## src/rtl/chunk_compare.sv

```systemverilog
// Magnitude comparator that walks the operands CHUNK bits per cycle, MSB chunk first, in signed or unsigned mode.
// Latency: done pulses k cycles after the start edge, k = chunks examined (1..NCHUNK); stops at the first differing chunk.
// Backpressure: none; start is only sampled in IDLE and is dropped, not queued, while a compare is in flight.
module chunk_compare #(
    parameter int WIDTH = 8,
    parameter int CHUNK = 4
) (
    input  logic             clk,
    input  logic             rst_n,
    input  logic             start,
    input  logic             signed_mode,
    input  logic [WIDTH-1:0] a,
    input  logic [WIDTH-1:0] b,
    output logic             busy,
    output logic             done,
    output logic             LT,
    output logic             GT,
    output logic             EQ
);
    localparam int NCHUNK = WIDTH / CHUNK;
    localparam int IDXW   = (NCHUNK > 1) ? $clog2(NCHUNK) : 1;

    typedef enum logic [1:0] {IDLE, COMPARE, DONE} state_t;

    state_t             state;
    logic [WIDTH-1:0]   a_r;
    logic [WIDTH-1:0]   b_r;
    logic               sm_r;
    logic [IDXW-1:0]    idx;

    logic [WIDTH-1:0]   msb_mask;
    logic [WIDTH-1:0]   a_k;
    logic [WIDTH-1:0]   b_k;
    logic [CHUNK-1:0]   a_c;
    logic [CHUNK-1:0]   b_c;

    // Flipping both sign bits maps two's-complement order onto unsigned order.
    always_comb begin
        msb_mask = {sm_r, {(WIDTH-1){1'b0}}};
        a_k      = a_r ^ msb_mask;
        b_k      = b_r ^ msb_mask;
        a_c      = a_k[idx*CHUNK +: CHUNK];
        b_c      = b_k[idx*CHUNK +: CHUNK];
    end

    always_ff @(posedge clk or negedge rst_n) begin
        if (!rst_n) begin
            state <= IDLE;
            busy  <= 1'b0;
            done  <= 1'b0;
            LT    <= 1'b0;
            GT    <= 1'b0;
            EQ    <= 1'b0;
            idx   <= '0;
            a_r   <= '0;
            b_r   <= '0;
            sm_r  <= 1'b0;
        end else begin
            case (state)
                IDLE: begin
                    if (start) begin
                        a_r   <= a;
                        b_r   <= b;
                        sm_r  <= signed_mode;
                        LT    <= 1'b0;
                        GT    <= 1'b0;
                        EQ    <= 1'b0;
                        idx   <= IDXW'(NCHUNK - 1);
                        state <= COMPARE;
                        busy  <= 1'b1;
                    end
                end
                COMPARE: begin
                    if (a_c != b_c) begin
                        GT    <= (a_c > b_c);
                        LT    <= !(a_c > b_c);
                        state <= DONE;
                        busy  <= 1'b0;
                        done  <= 1'b1;
                    end else if (idx == '0) begin
                        EQ    <= 1'b1;
                        state <= DONE;
                        busy  <= 1'b0;
                        done  <= 1'b1;
                    end else begin
                        idx <= idx - 1'b1;
                    end
                end
                DONE: begin
                    done  <= 1'b0;
                    state <= IDLE;
                end
                default: begin
                    state <= IDLE;
                    busy  <= 1'b0;
                    done  <= 1'b0;
                end
            endcase
        end
    end
endmodule
```

## config.mk

```make
export PLATFORM = asap7
export DESIGN_NAME = chunk_compare
export DESIGN_NICKNAME = d
export VERILOG_FILES = /design/src/rtl/chunk_compare.sv
export SDC_FILE = /design/constraint.sdc
export NUM_CORES = 1
export LEC_CHECK = 0
export BUFFER_PORTS_ARGS = -buffer_cell BUFx2_ASAP7_75t_R
export CAP_MARGIN = 20
export CORE_MARGIN = 1
export CORE_UTILIZATION = 50
export CORNER = TC
export DETAILED_ROUTE_END_ITERATION = 8
export GPL_TIMING_DRIVEN = 0
export PLACE_DENSITY = 0.71
export SKIP_LAST_GASP = 1
export SYNTH_ARGS = -nofsm -noshare
export SYNTH_HDL_FRONTEND = slang
export SYNTH_SLANG_ARGS = --single-unit
```

## constraint.sdc

```tcl
# times in ps, capacitances in fF
create_clock -name clk -period 390 [get_ports clk]
set_clock_uncertainty 10 [all_clocks]
set_input_delay 58.5 -clock clk [delete_from_list [all_inputs] [get_ports clk]]
set_output_delay 58.5 -clock clk [all_outputs]
set_load 1 [all_outputs]
```

======== Word-level counts from Yosys, hierarchy flattened ========
Cells that the tools add are included.
word-level totals
  bits in registers ....................... 25
  bits of input ports ..................... 20
  word-level logic and storage cells ...... 57
operators by class
  $add $sub $neg .......................... 1
  magnitude comparators ................... 1
  equality and inequality tests ........... 8
  shift-type cells ........................ 2
  multiplexer cells ....................... 21
  bitwise logic cells ..................... 4
  reductions and logical operators ........ 10
operators with widths
  operator                                                                number
  8-bit by 4-bit indexed part select with 4-bit output                    2
  8-bit XOR                                                               2
  1-bit 2-to-1 mux                                                        11
  1-bit case mux with 2 select lines                                      5
  3-bit AND reduction                                                     3
  2-bit inequality test (second input constant)                           4
  2-bit 2-to-1 mux                                                        3
  2-bit AND reduction                                                     3
  4-bit > comparator                                                      1
  4-bit inequality test                                                   1
  2-bit case mux with 2 select lines                                      1
  4-bit AND reduction                                                     1
  3-bit inequality test (second input constant)                           1
  1-bit case mux with 3 select lines                                      1
  2-bit by 1-bit equality test with 1-bit output (second input constant)  1
  2-bit equality test (second input constant)                             1
  2-bit logical NOT                                                       1
  1-bit NOT                                                               2
  2-bit nonzero test                                                      1
  1-bit logical NOT                                                       1
  1-bit subtractor (second input constant)                                1

======== Logic depth before layout (Yosys ltp) ========
Gate-level depths: netlist of the first run.
  word-level depth ........................ 6
  depth in mapped cells ................... 7
  mapped depth without buffers ............ 6

======== Worst setup path after synthesis of the first run ========
No wires, ideal clock.
  path type ............................... register -> register
  from .................................... register idx
  to ...................................... register done
  library setup time ...................... 8.5 ps
  data arrival time ....................... 267.4 ps
  required time ........................... 371.5 ps
  slack ................................... 104.1 ps
  stages on the path, launching flop included .. 7
  buffers on the path ..................... 0
  cell sequence ........................... DFFASRHQNx1 AND2x2 AO21x2 XNOR2x1 OR4x2 OA21x2 AO21x2
on the way
  word-level cells in the longest chain between the ends .. 4
ends and longest elaborated chain
  item                                                                            RTL line  text
  from (decl)                                                                     29        logic [IDXW-1:0] idx;
  from (signal assigned)                                                          68        idx <= IDXW'(NCHUNK - 1);
  from (signal assigned)                                                          86        idx <= idx - 1'b1;
  8-bit by 4-bit indexed part select with 4-bit output, on equally long branches  42, 43
  4-bit inequality test                                                           74        if (a_c != b_c) begin
  1-bit 2-to-1 mux or 3-bit inequality test (tied branches)                       -
  1-bit case mux with 2 select lines or 2-bit AND reduction (tied branches)       -
  to (signal assigned)                                                            50        done <= 1'b0;
  to (signal assigned)                                                            79        done <= 1'b1;
  to (signal assigned)                                                            84        done <= 1'b1;
  to (decl)                                                                       15        output logic done,
Parallel ways exist; a longest one is shown, timed or not.
A chain may end at the register's enable or synchronous reset.

======== Final worst setup path of the first run ========
  from .................................... register idx
  to ...................................... register EQ
on the way
  word-level cells in the longest chain between the ends .. 4
ends and longest elaborated chain
  item                                                                            RTL line  text
  8-bit by 4-bit indexed part select with 4-bit output, on equally long branches  42, 43
  4-bit inequality test                                                           74
  2-bit inequality test (no line)                                                 -
  4-bit AND reduction (no line) (*)                                               -
  to (signal assigned)                                                            53        EQ <= 1'b0;
  to (signal assigned)                                                            67        EQ <= 1'b0;
  to (signal assigned)                                                            81        EQ <= 1'b1;
  to (decl)                                                                       18        output logic EQ
Every way passes the cells marked *; elsewhere a longest branch is shown, timed or not.

==> results.md, run 1 <==
* Total CTS buffers at 3
* Sw power at ~0.15 mW
* M2 wire length at ~120 µm
* Clock Latency Late Sink at about 50 ps
* Critical Path RT at roughly 420 ps
* Initial DRC Count at 34
* Top cell family by delay on the critical path: simple AND/OR/NAND/NOR gates
* Switching share of power at between 30% and 40%
* HPWL Detailed at 235.6 µm
* Share of layout cells above drive strength 1 at around 33%
* Largest net degree at the start of global routing at 26
* Max Fclk at roughly 3300 MHz
* Critical path arrival at ~330 ps
* Detailed-route via count at between 1000 and 1500
* Clk pwr share at 8.5%
* Mean area per synthesized cell at roughly 0.15 µm²
* H-tree levels at 1
* Worst Tran Pin Value at 109.3 ps
* Max-cap viol count at 0
* Seq cells post-synth at 25
* Most common cell after layout, fill and taps aside: BUFx2
* # setup viols final at 0
* DR pass1 iterations at 2
* # diodes at 0
* Row Count at 22
* Core area at 36.25 µm²
* Seq pwr share at around two fifths
* Post-Syn Area at around 19 µm²
* Crit end category: flip-flop
* Origin of the critical flop-to-flop path: idx
* Slew Limit Fails at 0
* Wire length on M4 at around 19 µm
* Port buffer count at 24
* TritonCTS clock tree: built
* CP startpoint kind: flip-flop
* Final Hold Fails at 0
* DRC violations left at 0
* Drt total wl at between 300 and 400 µm
* M3 wire length at 146 µm
* Power Density at roughly 17000 nW/µm²
* Vias per cell at between 5 and 6
* Synth unique cells at 26
* Slowest stage delay, CP at 92 ps
* Max FO, Critical Path at 6
* Final #Nets at 201
* RSZ-0062 raised after global routing: no
* Pwr Total at just under 0.4 mW
* Fin crit period at between 300 and 400 ps
* Setup TNS at 0 ps
* Synth Warn # at 1
* Maximum VDD drop at just over 4 mV
* RD Place Congestion at 0.4695
* Worst setup path start: idx
* GR Overflow Total at 0
* Clock Path Buffers at 2
* Worst setup path class: flip-flop to flip-flop
* Crit-path slowest cell: DFFASRHQNx1
* Depth of the most critical reg-to-reg path at 6
* Die W at between 8 and 9 µm
* HP Class: primary input to async pin
* Clk sink count at 25
* Status: finished, final reports clean
* Routed wire length per instance at roughly 1.4 µm
* ANT nets after route at 0
* GR Util All Layers at ~6.1%
* First-pass GRT wire length at between 500 and 600 µm
* Die Ht at approximately 8.1 µm
* Logic pwr share at 52.6%
* WP buf/inv at 0
* Post-CTS Setup Inserts at 0
* Clk pin slew, worst setup/hold paths at approximately 41 ps
* Slew HR at 65.85%
* Resized Gates After CTS at 0
* Top Ports at 25
* Total Die Area at about 66 µm²
* Cts hold-fix bufs at 0
* Initial Util at 51.85%
* Register area share after synthesis at 50.43%
* CP cell instances: AND2x2 -> AO21x2 -> XNOR2x1 -> OR4x2 -> NOR2x1 -> AO22x1
* Final Cycle Share at between 70% and 80%
* Clock Tree Root: BUFx2
* Most frequent cells in the layout: 31 x BUFx2, 25 x DFFASRHQNx1, 25 x TIEHIx1, 20 x AO21x1, 15 x INVx1
* Worst path depth at 6
* Number of global-route vias before repair at about 1200
* P_int at 0.2443 mW
* Pleak at between 10 and 15 nW
* Area Growth Syn to Fin at 23.27%
* Synth Instances at 128
==> sequential cells by signal (all words and copies together) (netlist names) <==
| name | cells |
|---|---|
| b_r | 8 |
| a_r | 8 |
| done | 1 |
| state | 2 |
| busy | 1 |
| sm_r | 1 |
| LT | 1 |
| idx | 1 |
| EQ | 1 |
| GT | 1 |
==> through the flow <==
| step | util (%) | cells | instance area (µm²) | hold slack, ps | setup slack (ps) |
|---|---|---|---|---|---|
| global route | 63.92 | 224 | 23.17 | 8.703 | 80.28 |
| floorplan | - | 152 | 19.84 | 27.34 | 104.1 |
| CTS | 63.92 | 224 | 23.17 | 8.776 | 89.24 |
| detailed placement | 63.11 | 220 | 22.88 | 61.10 | 92.16 |
| global placement | 63.11 | 220 | 22.88 | 60.88 | 93.48 |
| finish | 63.92 | 224 | 23.17 | 7.649 | 87.96 |
==> cell type report <==
type | count | area (µm²)
timing repair buffer | 24 | 1.750
inverter | 16 | 0.7290
multi-input combinational | 82 | 8.179
buffer | 4 | 0.3645
sequential | 25 | 9.477
tie | 25 | 1.094
fill | 209 | 13.08
clock buffer | 4 | 0.2916
tap | 44 | 1.283
==> Yosys cell counts <==
cell / count / area [µm²]
OA21x2: 2 / 0.2041
OR4x2: 1 / 0.1166
AND4x2: 2 / 0.2333
OAI21x1: 2 / 0.2333
NAND2x1: 1 / 0.08748
INVx1: 15 / 0.6561
TIEHIx1: 1 / 0.04374
AND2x2: 12 / 1.050
OAI22x1: 1 / 0.1458
BUFx6f: 1 / 0.1458
NOR3x1: 1 / 0.1604
AO21x2: 2 / 0.2041
XNOR2x1: 1 / 0.1750
AO21x1: 20 / 1.750
XOR2x2: 4 / 0.6415
BUFx2: 3 / 0.2187
AND3x1: 7 / 0.6124
INVx3: 1 / 0.07290
DFFASRHQNx1: 25 / 9.477
AOI21x1: 2 / 0.2333
OR2x2: 2 / 0.1750
AO32x1: 1 / 0.1166
OA22x2: 2 / 0.2916
AO22x1: 2 / 0.2624
OR3x1: 4 / 0.3499
NOR2x1: 13 / 1.137
==> logic make-up (layout without fill, tap and decap cells) <==
logic type	count (synthesis)	in the layout	share of synthesized area, %
other	1	25	0.2327
AOI/OAI and AO/OA	34	34	18.31
DFF	25	25	50.43
buffers and inverters	20	48	5.818
and+or+nand+nor	43	43	20.87
xor gates and xnor gates	5	5	4.344
==> power groups by stage <==
stage,Combinational (mW),Clock (mW),Sequential (mW)
6_report,0.205,0.0330,0.152
3_5_place_dp,0.206,0,0.155
4_1_cts,0.207,0.0334,0.152
3_3_place_gp,0.203,0,0.155
2_1_floorplan,0.181,0,0.151
5_1_grt,0.216,0.0352,0.155
==> worst paths after layout <==
path / end / slack (ps)
hold / removal: GT / 8
setup / recovery: EQ / 88
hold reg to reg: EQ / 59
min in group clk: a_r[6] / 10
setup reg to reg: EQ / 88
max in group asynchronous: a_r[5] / 336
==> metal layers <==
layer	up-vias	global-route usage (%)	part of all wire (%)
M1	499	-	-
M2	675	13.47	40
M3	51	11.99	47
M4	17	1.685	6.1
M5	0	3.014	6.1
M6	0	0	0
M7	-	0	0
Note: power is estimated with default switching activity, not from simulation.
==> run 2, diff against run 1 <==
==> constraint.sdc (replaced) <==
# times in ps, capacitances in fF
create_clock -name clk -period 300 [get_ports clk]
set_clock_uncertainty 10 [all_clocks]
set_input_delay 45 -clock clk [delete_from_list [all_inputs] [get_ports clk]]
set_output_delay 45 -clock clk [all_outputs]
set_load 1 [all_outputs]
==> run 2 against run 1 <==
  * Utilization rose by 2.8 points
  * Sequential cell count did not move
  * Via count rose by 5.3%
  * Clock-buffer cell count did not move
  * Critical path depth did not move
  * Cell count rose by 5.8%
  * Critical endpoint unchanged
==> results.md, run 2 (synthesis gave the netlist of run 1 again) <==
* Fin crit period at 290.8 ps
* Die Ht at slightly above 8 µm
* P_int at 0.3225 mW
* Largest net degree at the start of global routing at 26
* Max FO, Critical Path at 6
* Seq pwr share at between 30% and 40%
* Setup TNS at 0 ps
* Wire length on M4 at 20 µm
* Slew Limit Fails at 0
* Initial Util at 51.85%
* Status: finished, final reports clean
* Clock Tree Root: BUFx2
* Share of layout cells above drive strength 1 at 37.82%
* Die W at slightly above 8 µm
* GR Overflow Total at 0
* Pleak at 15.78 nW
* DRC violations left at 0
* Max-cap viol count at 0
* Area Growth Syn to Fin at 28.70%
* Row Count at 22
* Power Density at 21240 nW/µm²
* Most frequent cells in the layout: 43 x BUFx2, 25 x DFFASRHQNx1, 25 x TIEHIx1, 20 x AO21x1, 15 x INVx1
* Final #Nets at about 210
* Core area at about 36 µm²
* Slew HR at between 60 and 70%
* Drt total wl at 314 µm
* # setup viols final at 0
* Crit end category: flip-flop
* Total CTS buffers at 3
* Top Ports at 25
* Routing usage on M3 at 12.61%
* RD Place Congestion at roughly 0.47
* Fillcell total at 200
* Switching share of power at between 30 and 40%
* Critical path arrival at 314 ps
* RSZ-0062 raised after global routing: no
* GR Util All Layers at under 10%
* Fin area at approximately 24 µm²
* Clk pwr share at 8.3%
* Worst setup path class: flip-flop to flip-flop
* CP startpoint kind: flip-flop
* # diodes at 0
* Top Usage Layer GRT: M2
* Clock Latency Late Sink at 50 ps
* ANT nets after route at 0
* Initial DRC Count at 26
* Total Die Area at ~66 µm²
* Largest registers: a_r (8), b_r (8), state (2)
* Area occupied by registers at ~9.5 µm²
* Most common cell after layout, fill and taps aside: BUFx2
* Vias per cell at 5.519
* Detailed-route via count at between 1000 and 1500
* Routed wire length per instance at approximately 1.3 µm
* Max Fclk at approximately 3400 MHz
* Clk pin slew, worst setup/hold paths at 42 ps
* Maximum VDD drop at 5.460 mV
* Number of global-route vias before repair at roughly 1300
* Critical Path RT at about 320 ps
* Sw power at around 0.19 mW
* First-pass GRT wire length at about 530 µm
* GR Util M2 at between 10% and 20%
* Clk sink count at 25
* M2 wire length at between 100 and 150 µm
* Area after DPL at between 20 and 25 µm²
* DR pass1 iterations at 2
* M3 wire length at approximately 150 µm
* Grt M4 use at approximately 1.9%
* Final hold slack at ~9 ps
* Port buffer count at 24
* Final Cycle Share at between 90% and 100%
* Final Hold Fails at 0
* HPWL Detailed at about 240 µm
* H-tree levels at 1
* Clock Path Buffers at 2
* Logic pwr share at a little over half
* Worst Tran Pin Value at between 100 and 150 ps
* TritonCTS clock tree: built
* Area occupied by multi-input gates at between 8 and 9 µm²
* HP Class: primary input to async pin
[run 2: cell count changes in the layout (fill, tap and decap cells not counted), sizes merged]
cell,delta
BUF,+13
[run 2: final cells by class]
class	count	area share [%]
plain buffers	4	1.507
clock buffers	4	1.206
inverters	16	3.014
multi-input cells	82	33.82
flip-flops and latches	25	39.18
well taps	44	5.304
tie cells	25	4.521
repair buffers	37	11.45
[run 2: power groups by stage]
stage / logic [mW] / clock network (mW) / registers [mW]
after floorplan: 0.235 / 0 / 0.196
after global placement: 0.264 / 0 / 0.201
after detailed placement: 0.268 / 0 / 0.202
after CTS: 0.277 / 0.0434 / 0.196
after global routing: 0.290 / 0.0456 / 0.199
final: 0.276 / 0.0428 / 0.195
[run 2: routing by layer]
layer | part of all wire, % | vias up
M7 | 0 | -
M6 | 0 | 0
M5 | 6.4 | 0
M4 | 6.4 | 19
M3 | 47 | 57
M2 | 39 | 707
M1 | - | 525
[run 2: worst max-delay path, stage by stage, from the launching register on]
cell,delay [ps]
DFFASRHQNx1,78
XOR2x2,35
OR3x1,28
AND2x2,20
OR4x2,57
NOR2x1,21
AO22x1,24
[run 2: path summary, 6_finish.rpt]
check / startpoint / to / slack, ps / cells past startpoint
worst max-delay path: a_r[4] / EQ / 9 / 6
worst min-delay path: rst_n / done / 9 / 2
worst max register to register: a_r[4] / EQ / 9 / 6
worst min register to register: EQ / EQ / 59 / 2
max in group asynchronous: rst_n / idx / 245 / 2
min in group clk: b[3] / b_r[3] / 13 / 3
[run 2: through the flow]
stage / utilization [%] / power (mW) / std cells / setup slack [ps]
2_1_floorplan: - / 0.4315 / 152 / 14.08
3_3_place_gp: 63.11 / 0.4655 / 220 / 3.481
3_5_place_dp: 63.11 / 0.4696 / 220 / 2.156
4_1_cts: 66.73 / 0.5164 / 237 / 11.57
5_1_grt: 66.73 / 0.5346 / 237 / 3.027
6_report: 66.73 / 0.5137 / 237 / 9.157
[run 2: timing repair]
action | CTS | global route
setup buffers | 1 | 0
endpoints found under the setup margin | 3 | 0
resized for setup | 0 | 0
hold buffers | 12 | 0
endpoints found under the hold margin | 36 | 0
==> run 3, diff against run 2 <==
--- a/config.mk
+++ b/config.mk
@@ -13,7 +13,9 @@
 export DETAILED_ROUTE_END_ITERATION = 8
 export GPL_TIMING_DRIVEN = 0
 export PLACE_DENSITY = 0.71
+export REMOVE_ABC_BUFFERS = 1
 export SKIP_LAST_GASP = 1
+export SLEW_MARGIN = 20
 export SYNTH_ARGS = -nofsm -noshare
 export SYNTH_HDL_FRONTEND = slang
 export SYNTH_SLANG_ARGS = --single-unit
==> constraint.sdc (replaced) <==
# times in ps, capacitances in fF
create_clock -name clk -period 285 [get_ports clk]
set_clock_uncertainty 10 [all_clocks]
set_input_delay 42.75 -clock clk [delete_from_list [all_inputs] [get_ports clk]]
set_output_delay 42.75 -clock clk [all_outputs]
set_load 1 [all_outputs]
==> run 3 against run 2 <==
  * The flow now finishes with violations (negative setup slack)
  * Hold slack lost 2.5 ps
  * First-iteration DRC count grew 62%
  * Utilization rose by 0.97 points
  * Register-to-register slack worse by 15 ps
  * Power increased by 8.3%
  * Non-clock buffer count unchanged
  * Critical path type unchanged
==> results.md, run 3 (synthesis gave the netlist of run 1 again) <==
* Critical path arrival at 315 ps
* Share of layout cells above drive strength 1 at 38.34%
* Number of global-route vias before repair at around 1300
* M3 wire length at 152 µm
* HP Class: primary input to async pin
* Worst Tran Pin Value at about 110 ps
* HPWL Detailed at approximately 210 µm
* Fin crit period at slightly below 300 ps
* Post-layout util at approximately two thirds
* Port buffer count at 24
* WP buf/inv at 1
* Final Hold Fails at 0
* Routed wire length per instance at roughly 1.3 µm
* Logic pwr share at between 50% and 60%
* P_int at between 0.3 and 0.4 mW
* CP startpoint kind: flip-flop
* Failing checks: negative setup slack
* Critical Path RT at just over 300 ps
* Seq pwr share at 37.0%
* Power Density at 22680 nW/µm²
* Total Die Area at between 60 and 70 µm²
* Final Cycle Share at 102.0%
* Wire length on M4 at approximately 21 µm
* Switching share of power at between 30% and 40%
* Initial DRC Count at between 40 and 50
* # setup viols final at 5
* GR Overflow Total at 0
* RD Place Congestion at around 0.48
* DRC violations left at 0
* Die W at between 8 and 9 µm
* GR Util All Layers at around 6.3%
* Vias per cell at 5.494
* R2R Setup Slk at -6 ps
* Maximum VDD drop at 6.208 mV
* Most frequent cells in the layout: 39 x BUFx2, 25 x DFFASRHQNx1, 25 x TIEHIx1, 20 x AO21x1, 15 x INVx1
* Top Usage Layer GRT: M2
* Grt M4 use at under 10%
* Clk pin slew, worst setup/hold paths at around 43 ps
* Non-Filler Instances at between 200 and 250
* GR Util M2 at between 10% and 20%
* Crit-path slowest cell: DFFASRHQNx1
* Clock Latency Late Sink at approximately 50 ps
* Slowest stage delay, CP at just under 70 ps
* Final hold slack at a little over 6 ps
* Routing usage on M3 at between 10 and 15%
* DR pass1 iterations at 2
* Total CTS buffers at 3
* Top cell family by delay on the critical path: simple AND/OR/NAND/NOR gates
* Status: finished, violations left
* ANT nets after route at 0
* Row Count at 22
* Initial Util at between 50% and 60%
* Die Ht at between 8 and 9 µm
* Area Growth Syn to Fin at 30.56%
* Drt total wl at about 310 µm
* First-pass GRT wire length at around 540 µm
* Final Worst Setup Slack at -5.567 ps
* CP cell instances: BUFx6f -> AND2x4 -> AO21x2 -> XNOR2x1 -> OR4x2 -> NOR3x1 -> OA22x2
* Core area at 36.25 µm²
* Slew Limit Fails at 0
* # diodes at 0
* Top Ports at 25
* Max Fclk at roughly 3400 MHz
* Slew HR at 66.61%
* Clock Tree Root: BUFx2
* Most common cell after layout, fill and taps aside: BUFx2
* Clk pwr share at approximately a tenth
* Pleak at approximately 17 nW
* M2 wire length at between 100 and 150 µm
* Final #Nets at ~210
* Max-cap viol count at 0
* TritonCTS clock tree: built
* Clk sink count at 25
* Area occupied by multi-input gates at 8.354 µm²
* Largest registers: a_r (8), b_r (8), state (2)
* RSZ-0062 raised after global routing: yes
* Max FO, Critical Path at 6
* H-tree levels at 1
* Sw power at 0.2020 mW
* Crit end category: flip-flop
* Detailed-route via count at 1302
* Setup TNS at -21.64 ps
* Pwr Total at 0.5565 mW
* Fillcell total at around 210
* Clock Path Buffers at 2
* Worst setup path class: flip-flop to flip-flop
* Largest net degree at the start of global routing at 33
* Placed cell count at between 200 and 250
* Area occupied by registers at ~9.5 µm²
-- run 3: final timing paths --
check,start,end,cells past startpoint
min,rst_n,GT,2
max in group asynchronous,rst_n,b_r[2],2
max,idx,busy,7
max reg2reg,idx,busy,7
min in group clk,b[7],b_r[7],3
min reg2reg,EQ,EQ,2
-- run 3: area by class of cell --
class                           instances  share of cell area [%]
Clock buffer                            4                   1.723
Inverter                               16                   2.971
Multi-Input combinational cell         82                   34.05
Sequential cell                        25                   38.62
Tap cell                               44                   5.229
Tie cell                               25                   4.456
Timing Repair Buffer                   41                   12.95
-- run 3: metal layers --
layer  vias to the layer above  part of all wire (%)
M7                           -                     0
M2                         707                    37
M5                           0                   5.9
M1                         525                     -
M6                           0                     0
M3                          53                    50
M4                          17                   6.9
-- run 3: timing repair --
item / 4_1_cts / 5_1_grt
setup buffers: 4 / 1
hold buffers: 12 / 0
pin swaps: 5 / 1
hold endpoints to repair: 36 / 0
resized for setup: 5 / 0
endpoints found under the setup margin: 14 / 7
-- run 3: power groups by stage --
stage                     Combinational (mW)  Sequential (mW)  Clock (mW)
final                                  0.294            0.206      0.0567
after global routing                   0.310            0.209      0.0602
after CTS                              0.291            0.207      0.0574
after detailed placement               0.271            0.216           0
after global placement                 0.267            0.215           0
after floorplan                        0.238            0.210           0
-- run 3: through the flow --
step | cell area, µm² | setup slack (ps)
2_1_floorplan | 19.48 | -44.22
3_3_place_gp | 22.51 | -81.93
3_5_place_dp | 22.51 | -86.09
4_1_cts | 24.45 | -5.433
5_1_grt | 24.54 | -12.88
6_report | 24.54 | -5.567
-- run 3: worst register-to-register path, stage by stage, from the launching register on --
cell,delay (ps)
DFFASRHQNx1,68
BUFx6f,26
AND2x4,21
AO21x2,29
XNOR2x1,21
OR4x2,58
NOR3x1,18
OA22x2,25
